==> src/rtl/ofdm_frontend_pkg.sv <==
// Shared OFDM frontend definitions: AXI4-Lite write FSM states, response codes
// and the NCO control-port register map.
package ofdm_frontend_pkg;

  typedef enum logic [1:0] {
    IDLE = 2'd0,
    ADDR = 2'd1,
    RESP = 2'd2
  } axil_wr_state_e;

  localparam logic [1:0] AXIL_RESP_OKAY   = 2'b00;
  localparam logic [1:0] AXIL_RESP_SLVERR = 2'b10;
  localparam logic [1:0] AXIL_RESP_DECERR = 2'b11;

  // NCO control-port register map
  localparam logic [3:0] NCO_REG_FREQ  = 4'h0;
  localparam logic [3:0] NCO_REG_PHASE = 4'h4;
  localparam logic [3:0] NCO_REG_CTRL  = 4'h8;

  localparam logic [3:0] AXIL_STRB_ALL = 4'hF;

endpackage

==> src/rtl/nco_cfg_write_arbiter_rr_arbiter2.sv <==
// Two-way arbiter with a last-grant register; round-robin or fixed priority
// (requester 0 wins) on contention.
module rr_arbiter2 #(
  parameter int unsigned ROUND_ROBIN = 1
) (
  input  logic clk,
  input  logic rst_n,
  input  logic req0,
  input  logic req1,
  input  logic upd,
  input  logic upd_id,
  output logic gnt_valid,
  output logic gnt_id
);

  // Reset to 1 so the first contended grant goes to requester 0
  logic last_q;

  always_ff @(posedge clk or negedge rst_n) begin
    if (!rst_n) begin
      last_q <= 1'b1;
    end else if (upd) begin
      last_q <= upd_id;
    end
  end

  always_comb begin
    gnt_valid = req0 | req1;
    gnt_id    = 1'b0;
    if (req0 && req1) begin
      gnt_id = (ROUND_ROBIN != 0) ? ~last_q : 1'b0;
    end else if (req1) begin
      gnt_id = 1'b1;
    end
  end

endmodule

==> src/rtl/nco_cfg_write_arbiter.sv <==
// AXI4-Lite write master sharing the NCO control port between the CFO
// estimator (coalesced frequency updates) and the host register bridge.
module nco_cfg_write_arbiter
  import ofdm_frontend_pkg::*;
#(
  parameter int unsigned ADDR_WIDTH  = 4,
  parameter int unsigned DATA_WIDTH  = 32,
  parameter logic [ADDR_WIDTH-1:0] FREQ_ADDR = ADDR_WIDTH'(NCO_REG_FREQ),
  parameter int unsigned ROUND_ROBIN = 1
) (
  input  logic                  clk,
  input  logic                  rst_n,
  input  logic [DATA_WIDTH-1:0] est_freq,
  input  logic                  est_valid,
  output logic                  est_done,
  input  logic [ADDR_WIDTH-1:0] host_awaddr,
  input  logic [DATA_WIDTH-1:0] host_wdata,
  input  logic [3:0]            host_wstrb,
  input  logic                  host_valid,
  output logic                  host_ready,
  output logic                  host_done,
  output logic [1:0]            done_resp,
  output logic                  m_axi_awvalid,
  input  logic                  m_axi_awready,
  output logic [ADDR_WIDTH-1:0] m_axi_awaddr,
  output logic                  m_axi_wvalid,
  input  logic                  m_axi_wready,
  output logic [DATA_WIDTH-1:0] m_axi_wdata,
  output logic [3:0]            m_axi_wstrb,
  input  logic                  m_axi_bvalid,
  output logic                  m_axi_bready,
  input  logic [1:0]            m_axi_bresp,
  output logic                  busy
);

  axil_wr_state_e state_q, state_d;

  logic [DATA_WIDTH-1:0] shadow_q;
  logic                  est_pend_q;
  logic                  cur_id_q;
  logic                  issue_q;
  logic                  grant;
  logic                  finish;
  logic                  gnt_valid;
  logic                  gnt_id;
  logic                  aw_clear;
  logic                  w_clear;

  rr_arbiter2 #(
    .ROUND_ROBIN (ROUND_ROBIN)
  ) u_rr (
    .clk       (clk),
    .rst_n     (rst_n),
    .req0      (est_pend_q),
    .req1      (host_valid),
    .upd       (finish),
    .upd_id    (cur_id_q),
    .gnt_valid (gnt_valid),
    .gnt_id    (gnt_id)
  );

  assign aw_clear = !m_axi_awvalid || m_axi_awready;
  assign w_clear  = !m_axi_wvalid  || m_axi_wready;

  always_ff @(posedge clk or negedge rst_n) begin
    if (!rst_n) begin
      state_q <= IDLE;
    end else begin
      state_q <= state_d;
    end
  end

  always_comb begin
    state_d = state_q;
    grant   = 1'b0;
    finish  = 1'b0;
    case (state_q)
      IDLE: begin
        if (gnt_valid) begin
          grant   = 1'b1;
          state_d = ADDR;
        end
      end
      ADDR: begin
        // issue_q holds off the exit until the valids have actually gone out
        if (!issue_q && aw_clear && w_clear) begin
          state_d = RESP;
        end
      end
      RESP: begin
        if (m_axi_bvalid) begin
          finish  = 1'b1;
          state_d = IDLE;
        end
      end
      default: state_d = IDLE;
    endcase
  end

  always_ff @(posedge clk or negedge rst_n) begin
    if (!rst_n) begin
      shadow_q      <= '0;
      est_pend_q    <= 1'b0;
      cur_id_q      <= 1'b0;
      issue_q       <= 1'b0;
      host_ready    <= 1'b0;
      est_done      <= 1'b0;
      host_done     <= 1'b0;
      done_resp     <= '0;
      m_axi_awvalid <= 1'b0;
      m_axi_awaddr  <= '0;
      m_axi_wvalid  <= 1'b0;
      m_axi_wdata   <= '0;
      m_axi_wstrb   <= '0;
      m_axi_bready  <= 1'b0;
      busy          <= 1'b0;
    end else begin
      host_ready <= 1'b0;
      est_done   <= finish & ~cur_id_q;
      host_done  <= finish &  cur_id_q;
      done_resp  <= finish ? m_axi_bresp : AXIL_RESP_OKAY;

      // A strobe in the capture cycle wins: the new value stays pending
      if (est_valid) begin
        shadow_q   <= est_freq;
        est_pend_q <= 1'b1;
      end else if (grant && !gnt_id) begin
        est_pend_q <= 1'b0;
      end

      if (grant) begin
        cur_id_q <= gnt_id;
        issue_q  <= 1'b1;
        if (gnt_id) begin
          host_ready   <= 1'b1;
          m_axi_awaddr <= host_awaddr;
          m_axi_wdata  <= host_wdata;
          m_axi_wstrb  <= host_wstrb;
        end else begin
          m_axi_awaddr <= FREQ_ADDR;
          m_axi_wdata  <= shadow_q;
          m_axi_wstrb  <= AXIL_STRB_ALL;
        end
      end

      if (state_q == ADDR) begin
        if (issue_q) begin
          m_axi_awvalid <= 1'b1;
          m_axi_wvalid  <= 1'b1;
          issue_q       <= 1'b0;
        end else begin
          if (m_axi_awready) m_axi_awvalid <= 1'b0;
          if (m_axi_wready)  m_axi_wvalid  <= 1'b0;
        end
      end

      m_axi_bready <= (state_d == RESP);
      busy         <= (state_d != IDLE);
    end
  end

endmodule

==> config.mk <==
export PLATFORM = asap7
export DESIGN_NAME = nco_cfg_write_arbiter
export DESIGN_NICKNAME = d
export VERILOG_FILES = /design/src/rtl/ofdm_frontend_pkg.sv /design/src/rtl/nco_cfg_write_arbiter_rr_arbiter2.sv /design/src/rtl/nco_cfg_write_arbiter.sv
export SDC_FILE = /design/constraint.sdc
export NUM_CORES = 1
export LEC_CHECK = 0
export BUFFER_PORTS_ARGS = -buffer_cell BUFx2_ASAP7_75t_R
export CAP_MARGIN = 20
export CORE_MARGIN = 0.5
export CORE_UTILIZATION = 55
export CORNER = BC
export CTS_CLUSTER_DIAMETER = 25
export CTS_CLUSTER_SIZE = 8
export DETAILED_ROUTE_END_ITERATION = 10
export PLACE_DENSITY = 0.95
export SETUP_SLACK_MARGIN = 50.0
export SYNTH_ARGS = -nofsm -noshare
export SYNTH_HDL_FRONTEND = slang
export SYNTH_SLANG_ARGS = --single-unit
export TNS_END_PERCENT = 50
==> constraint.sdc <==
# times in ps, capacitances in fF
create_clock -name clk -period 415 [get_ports clk]
set_input_delay 83 -clock clk [delete_from_list [all_inputs] [get_ports clk]]
set_output_delay 83 -clock clk [all_outputs]
set_load 1 [all_outputs]
# Word-level counts from Yosys, hierarchy flattened
# Cells that the tools add are included.
dict set report word_totals {
  regBits 87
  inputBits 81
  output_inout_bits 49
  elab_cells 67
}
dict set report op_classes {
  n_eq_ne 3
  mux 25
  bitwise_logic 5
  reduce_logical 17
}
# cell n
set ops {}
lappend ops {{32-bit two-way mux} 1}
lappend ops {{1-bit two-way mux} 17}
lappend ops {{2-bit two-way mux} 4}
lappend ops {{4-bit two-way mux} 2}
lappend ops {{2-bit nonzero test} 4}
lappend ops {{2-bit case mux with 3 select lines} 1}
lappend ops {{2-bit equality test (second input constant)} 2}
lappend ops {{1-bit logical AND} 4}
lappend ops {{1-bit zero test} 4}
lappend ops {{2-bit AND reduction} 2}
lappend ops {{1-bit bitwise AND} 2}
lappend ops {{2-bit by 1-bit equality test with 1-bit output (second input constant)} 1}
lappend ops {{2-bit zero test} 1}
lappend ops {{1-bit logical OR} 2}
lappend ops {{1-bit NOT} 2}
lappend ops {{1-bit bitwise OR} 1}

# Depth between registers and ports, before layout
# Gate-level depths: netlist (run 1).
dict set report depth {
  word_depth 7
  depth_mapped 5
  depth_no_buf 3
}

# Hierarchy
# A second synthesis (run 1) with hierarchy kept.
dict set report unflattened {
  cells_unflattened 375
  area_unflattened_um2 58.233
}
# mod instances cells_each area_per_inst_um2 seq_area_each_um2
set modules_own_cells {}
lappend modules_own_cells {nco_cfg_write_arbiter 1 368 57.387 32.222}
lappend modules_own_cells {rr_arbiter2 1 7 0.846 0.379}

# Least setup slack after synthesis (run 1)
# No wires, ideal clock.
dict set report synth_timing {
  kind {in2reg}
  start {in host_valid}
  end {reg m_axi_wdata[26]}
  setup_time_ps 5.9
  arrival_ps 170.0
  t_required_ps 409.1
  path_slack_ps 239.1
  path_stages 3
  path_buffers 1
  path_cell_list {AOI211x1 > BUFx6f > AO222x2}
}
dict set report synth_between {
  elab_chain_len 3
  elab_cells_between_ends 7
  classes_between {mux (5); bitwise (1); reduce/logical (1)}
}
# element line_no
set synth_lines {}
lappend synth_lines {{start, declared} nco_cfg_write_arbiter.sv:19} ;# input logic host_valid,
lappend synth_lines {{1-bit two-way mux, or another cell as far along} nco_cfg_write_arbiter_rr_arbiter2.sv:32} ;# end else if (req1) begin
lappend synth_lines {{1-bit two-way mux, on equally long branches} {nco_cfg_write_arbiter_rr_arbiter2.sv:30, nco_cfg_write_arbiter.sv:79}}
lappend synth_lines {{32-bit two-way mux / 1-bit two-way mux (equally long branches)} {nco_cfg_write_arbiter.sv:134, nco_cfg_write_arbiter.sv:77}}
lappend synth_lines {{end signal, assigned} nco_cfg_write_arbiter.sv:137} ;# m_axi_wdata <= host_wdata;
lappend synth_lines {{end signal, assigned} nco_cfg_write_arbiter.sv:141} ;# m_axi_wdata <= shadow_q;
lappend synth_lines {{end, declared} nco_cfg_write_arbiter.sv:28} ;# output logic [DATA_WIDTH-1:0] m_axi_wdata,
# Several ways; a longest one is shown, not always the timed one.
# A chain may end at the register's enable or synchronous reset.

# Final worst setup path (run 1)
dict set report layout_timing {
  start {reg m_axi_bready}
  end {out m_axi_bready}
}
# element line_no
set layout_lines {}
lappend layout_lines {{start, declared} nco_cfg_write_arbiter.sv:31} ;# output logic m_axi_bready,
lappend layout_lines {{start signal, assigned} nco_cfg_write_arbiter.sv:157} ;# m_axi_bready <= (state_d == RESP);
# No word-level cell between the ends.

==> results of run 1 <==
layout make-up:
| type | instances | area (um2) | share of cell area, % |
|---|---|---|---|
| well taps | 72 | 2.10 | 3.05 |
| flip-flops and latches | 86 | 32.6 | 47.3 |
| repair buffers | 133 | 9.75 | 14.1 |
| inverters | 90 | 3.94 | 5.71 |
| tie cells | 86 | 3.76 | 5.46 |
| clock inverters | 2 | 0.146 | 0.211 |
| multi-input cells | 131 | 15.2 | 22.1 |
| clock buffers | 14 | 1.44 | 2.09 |
flip-flops by register name, summed over array words and instances, names as in the netlist:
register / cells
m_axi_wdata: 32
busy: 1
cur_id_q: 1
u_rr.last_q: 1
done_resp: 2
host_done: 1
m_axi_wstrb: 4
m_axi_awaddr: 4
host_ready: 1
est_done: 1
shadow_q: 32
m_axi_bready: 1
est_pend_q: 1
state_q: 1
issue_q: 1
m_axi_awvalid: 1
m_axi_wvalid: 1
logic make-up (layout without fill, tap and decap cells):
| kind of cell | count (synthesis) | in the layout | synth area share, % |
|---|---|---|---|
| DFF | 86 | 86 | 61.0 |
| other | 1 | 86 | 0.0819 |
| AOI/OAI and AO/OA | 85 | 85 | 20.7 |
| buffers and inverters | 108 | 239 | 10.4 |
| and+or+nand+nor | 46 | 46 | 7.75 |
final timing paths:
kind / end / slack, ps / cells after the start
max: m_axi_bready / 171 / 2
min: m_axi_wstrb[3] / 39 / 1
max reg2reg: m_axi_wdata[23] / 181 / 4
min reg2reg: m_axi_wstrb[3] / 39 / 1
max in group asynchronous: shadow_q[28] / 246 / 2
min in group asynchronous: m_axi_wdata[25] / 61 / 1
layout by cell type (no fill, tap or decap):
cell / Yosys / layout
INVx3: 0 / 2
INVx1: 90 / 90
BUFx2: 12 / 140
AOI22x1: 4 / 4
NOR2x1: 1 / 1
AND2x2: 31 / 31
AND4x1: 4 / 4
BUFx3: 2 / 4
OAI22x1: 2 / 2
AND3x1: 3 / 3
OR2x2: 1 / 1
NAND2x2: 1 / 1
BUFx12: 0 / 2
AO22x1: 4 / 4
AO222x2: 32 / 32
DFFASRHQNx1: 86 / 86
AO21x2: 1 / 1
TIEHIx1: 1 / 86
OAI21x1: 3 / 3
NAND2x1: 3 / 3
BUFx8: 0 / 1
OA21x2: 4 / 4
AO21x1: 32 / 32
AOI211x1: 1 / 1
AOI21x1: 2 / 2
OR3x1: 2 / 2
power by group:
part	switching [mW]	total [mW]	leakage (nW)	internal, mW
combinational	0.215	0.447	17.5	0.232
clock	0.101	0.182	1.19	0.0811
sequential	0.0473	0.446	9.84	0.399
cells in the mapped netlist, drive strengths merged:
library cell  number
AOI211             1
INV               90
NOR2               1
TIEHI              1
AO22               4
OA21               4
BUF               18
OR3                2
AO21              33
NAND2              4
AO222             32
AND2              31
OR2                1
AOI21              2
AOI22              4
OAI21              3
AND3               3
AND4               4
OAI22              2
DFFASRHQN         86
critical path, cell delays in order (launching register included):
cell         delay, ps
DFFASRHQNx1         68
INVx1               27
BUFx2               19
layer usage:
metal,global-route usage (%),routed length (um),share of wire (%)
M6,0,0,0
M7,0,0,0
M2,24.9,321,30
M5,5.24,64,6.1
M3,22.7,534,51
M4,3.15,134,13
==> flow_summary_export.csv, run 1 <==
group,metric,value,unit
status,status,"complete, no violations",
synthesis,synth.avg_cell_area,0.164,um2
place,dpl.cell_count,598,
drt,wirelength,1060,um
grt,grt_usage,11.3,%
drt,avgViaCountPerCell,6.27,
timing,fin_setup_tns,0,ps
synthesis,synth_top_area_share,61.0,%
power,p_leak,28.6,nW
timing,final_hold_viol_count,0,
place,dpl_cell_area,67.4,um2
layout,syn2layout_area_growth,29.1,%
timing,timing.hold.ws,38.7,ps
grt,grt_max_degree,50,
clock_network,cts_num_sinks,86,
clock_network,cts_setup_buffers,0,
place,gp_congestion,0.545,
synthesis,seq_area_frac_synth,61.0,%
flow_run,maxCapViolations,0,
synthesis,yosys_warnings,1,
timing,slew_headroom,48.0,%
critical_path,cp-end-kind,"output port",
timing,maxSlewViolCount,0,
hold_path,hp-start,"m_axi_wstrb[3]",
power,irDropWorstVdd,6.30,mV
clock_network,cts_root_buf,"BUFx2",
synthesis,synthCells,326,
place,dp_hpwl,812,um
timing,fin_crit_sh,58.8,%
place,portBuffers,129,
critical_path,cp.arrival,161,ps
drt,routedWlPerCell,1.72,um
floorplanning,ios,130,
layout,final_cells,614,
drt,drt_pass1_iterations,4,
clock_network,cts_hold_buf,0,
timing,period_needed,244,ps
synthesis,ys_ff_latch,86,
timing,finalClockSkew,3.90,ps
drt,vias,3850,
floorplanning,initial_core_util,56.2,%
layout,utilization,72.6,%
drt,drcViolationCount,0,
floorplanning,die_area,118,um2
synthesis,netlist_top_cells_area,"DFFASRHQNx1, AO222x2, INVx1, AO21x1, AND2x2",
floorplanning,die_h,10.9,um
clock_network,clkTransAtPathRegs,30,ps
power,power,1.08,mW
synthesis,yosysUniqueCellTypes,24,
critical_path,reg2reg_from,"est_pend_q",
critical_path,critical_path_class,"reg2out",
clock_network,tritoncts,"done",
layout,design_area,68.9,um2
critical_path,start_kind,"register",
timing,tightestPinTransition,166,ps
floorplanning,rows,36,
layout,layout.nets,618,
hold_path,worstHoldPathType,"reg2reg",
grt,grt_pass1_vias,3917,
timing,setup_viol,0,
synthesis,synth_largest_area_cell,"DFFASRHQNx1",
timing,worst_slack,171,ps
grt,overflow,0,
synthesis,synth_area,53.4,um2
layout,layout-drive-gt1-share,40.4,%
timing,rsz0062_at_grt,"no",
grt,grt_first_pass_wirelength,1750,um
floorplanning,core_area,95.0,um2
floorplanning,die_w,10.9,um
clock_network,clk_path_buf_depth,2,
clock_network,cts_resized,0,
place,place_ws,155,ps
critical_path,crit_fanout,8,
clock_network,cts_max_level,3,
clock_network,cts_buffers,9,
timing,max_clock_freq,4100,MHz
critical_path,crit_required,332,ps
layout,fillCellCount,472,
drt,drtIter0Drc,102,
layout,num_antenna_cells,0,
power,power_density,15600,mW/mm2
critical_path,crit_path_start,"m_axi_bready",
drt,drtAntennaViolNets,0,
clock_network,clk_latency,47,ps
Note: power is estimated with default switching activity, not from simulation.
==> inputs of run 2 (changes only) <==
ABC_AREA = 1   (was not set)
PLACE_DENSITY = 0.94   (was 0.95)
clock period = 230 ps   (was 415 ps; I/O delays follow)
==> run 2 against run 1 <==
Clock power increased by 110%. Critical path depth increased by 3. Wire length increased by 23%. Critical endpoint is now m_axi_wdata[30]. Largest power group unchanged. Largest cell class unchanged. Register-to-register slack got worse by 130 ps. Power increased by 130%.
==> flow_summary_export.csv, run 2 <==
group,metric,value,unit
synthesis,synth_area,68.8,um2
synthesis,ys.flop_type,"DFFASRHQNx1",
power,p_int,1.44,mW
clock_network,cts_max_level,3,
layout,fillCellCount,582,
timing,finalClockSkew,3.13,ps
synthesis,synth.avg_cell_area,0.136,um2
floorplanning,die_area,149,um2
floorplanning,die_w,12.2,um
synthesis,synthCells,505,
power,power_switching,1.08,mW
place,place_ws,36.9,ps
grt,grt_first_pass_wirelength,2160,um
synthesis,synth_top_area_share,47.4,%
grt,grt_max_degree,48,
critical_path,max_stage_delay,53,ps
critical_path,cp.arrival,213,ps
layout,syn2layout_area_growth,26.6,%
place,dp_hpwl,1000,um
floorplanning,initial_core_util,55.9,%
clock_network,cts_root_buf,"BUFx4",
layout,layout.nets,806,
critical_path,cp-end-kind,"register",
synthesis,ys_top_cells_by_count,"INVx1, DFFASRHQNx1, NOR2x1",
synthesis,synth_compound_area_share,15.7,%
flow_run,maxCapViolations,0,
clock_network,tritoncts,"done",
place,portBuffers,129,
timing,worst_slack,51.7,ps
drt,drtAntennaViolNets,0,
power,p_sw_share,43.0,%
hold_path,hp-start,"m_axi_bresp[0]",
floorplanning,ios,130,
synthesis,synth-xor-area-share,0,%
drt,drt_pass1_iterations,2,
timing,timing.hold.ws,6.87,ps
critical_path,crit_required,265,ps
timing,tightestPinTransition,97.0,ps
layout,utilization,70.8,%
critical_path,reg2reg_from,"est_pend_q",
grt,overflow,0,
critical_path,critical_path_class,"reg2reg",
power,seq_power_share,34.5,%
drt,drtIter0Drc,58,
drt,avgViaCountPerCell,6.02,
clock_network,cts_buffers,9,
critical_path,crit_path_start,"est_pend_q",
timing,fin_setup_tns,0,ps
layout,layout-drive-gt1-share,24.1,%
power,power_density,28900,mW/mm2
synthesis,yosysUniqueCellTypes,19,
timing,setup_viol,0,
power,clock_power_share,15.4,%
critical_path,path_cells,"OAI21x1, BUFx24, NOR3x1, NOR2x1, NAND2x1",
drt,wl_m2,449,um
layout,final_cell_mix,"BUFx2, INVx1, DFFASRHQNx1, TIEHIx1, NOR2x1",
timing,rsz0062_at_grt,"yes",
power,p_leak,37.8,nW
floorplanning,rows,41,
synthesis,seq_area_frac_synth,47.4,%
timing,slew_headroom,69.7,%
timing,max_clock_freq,5610,MHz
critical_path,crit_path_top_delay_cell,"DFFASRHQNx1",
drt,vias,4889,
layout,largestRegisters,"m_axi_wdata (32), shadow_q (32)",
timing,fin_crit_sh,77.5,%
clock_network,clk_latency,47,ps
drt,routed-wl-m4,133,um
timing,maxSlewViolCount,0,
drt,dr_wl_m3,657,um
synthesis,synthAdderAreaFrac,0,%
hold_path,worstHoldPathType,"in2reg",
drt,drcViolationCount,0,
status,status,"complete, no violations",
clock_network,cts_num_sinks,86,
timing,period_needed,178,ps
clock_network,clkTransAtPathRegs,20,ps
clock_network,clk_path_buf_depth,2,
synthesis,synth.most_common_cell,"INVx1",
critical_path,start_kind,"register",
drt,routedWlPerCell,1.60,um
synthesis,synth_comb_area_leader,"simple AND/OR/NAND/NOR gates",
layout,num_antenna_cells,0,
synthesis,netlist_top_cells_area,"DFFASRHQNx1, NOR2x1, INVx1, AOI21x1, AO21x1",
critical_path,crit_fanout,47,
grt,grt_usage,11.2,%
power,irDropWorstVdd,14.5,mV
grt,grt_pass1_vias,4705,
floorplanning,core_area,123,um2
synthesis,yosys.area_share.simple,25.9,%
layout,final_common_cell,"BUFx2",
place,gp_congestion,0.531,
floorplanning,die_h,12.2,um
synthesis,synth_largest_area_cell,"DFFASRHQNx1",
timing,final_hold_viol_count,0,
synthesis,synthArstFlopShare,100,%
drt,wirelength,1300,um
synthesis,ys_ff_latch,86,
power,pwr-share-comb,50.0,%
synthesis,yosys_warnings,1,
run 2: power by group through the flow:
| stage | Sequential, mW | Combinational [mW] | Clock, mW |
|---|---|---|---|
| 2_1_floorplan | 0.865 | 0.920 | 0 |
| 3_3_place_gp | 0.885 | 1.17 | 0 |
| 3_5_place_dp | 0.890 | 1.19 | 0 |
| 4_1_cts | 0.872 | 1.23 | 0.391 |
| 5_1_grt | 0.880 | 1.32 | 0.407 |
| 6_report | 0.870 | 1.26 | 0.388 |
run 2: kinds of logic after synthesis:
kind of cell	Yosys count
buffers and inverters	151
AOI/OAI and AO/OA	103
and+or+nand+nor	164
DFF	86
other	1
run 2: cell type report:
| class | instances | area, um2 | area share [%] |
|---|---|---|---|
| tie | 86 | 3.76 | 4.31 |
| sequential | 86 | 32.6 | 37.4 |
| timing repair buffer | 151 | 12.1 | 13.9 |
| inverter | 124 | 5.48 | 6.29 |
| tap | 82 | 2.39 | 2.74 |
| multi-input combinational | 267 | 28.9 | 33.1 |
| clock buffer | 12 | 1.62 | 1.86 |
| clock inverter | 4 | 0.306 | 0.351 |
run 2: metal layers:
layer / vias to the layer above / share of wire [%] / GRT usage (%)
M2: 2551 / 34 / 26.4
M6: 0 / 0 / 0
M3: 365 / 50 / 22.2
M7: - / 0 / 0
M1: 1874 / - / -
M5: 0 / 4.6 / 4.24
M4: 99 / 10 / 2.30
run 2: final timing paths:
kind,endpoint,slack [ps],cells past startpoint
min,done_resp[0],7,2
max in group asynchronous,m_axi_wdata[10],152,2
max reg2reg,m_axi_wdata[30],52,5
min in group asynchronous,m_axi_awaddr[2],8,1
min reg2reg,m_axi_awaddr[3],38,1
max,m_axi_wdata[30],52,5
run 2: what timing repair did:
| item | in CTS | in global routing |
|---|---|---|
| endpoints found under the setup margin | 22 | 25 |
| hold buffers | 0 | 0 |
| pin swaps | 0 | 0 |
| setup buffers | 5 | 3 |
| gates resized for setup | 2 | 7 |
run 2: worst max-delay path: cells and delay by family (launching register included):
family | cells | cell delay (ps)
flip-flops | 1 | 53
AND/OR/NAND/NOR | 3 | 40
buffers and inverters | 1 | 27
AO/OA/AOI/OAI | 1 | 16
run 2: metrics by stage:
stage	total power, mW	cells	area (um2)
final	2.52	812	87.2
after floorplan	1.78	590	72.6
after global routing	2.61	812	87.2
after detailed placement	2.08	788	84.1
after CTS	2.50	809	86.5
after global placement	2.06	788	84.1
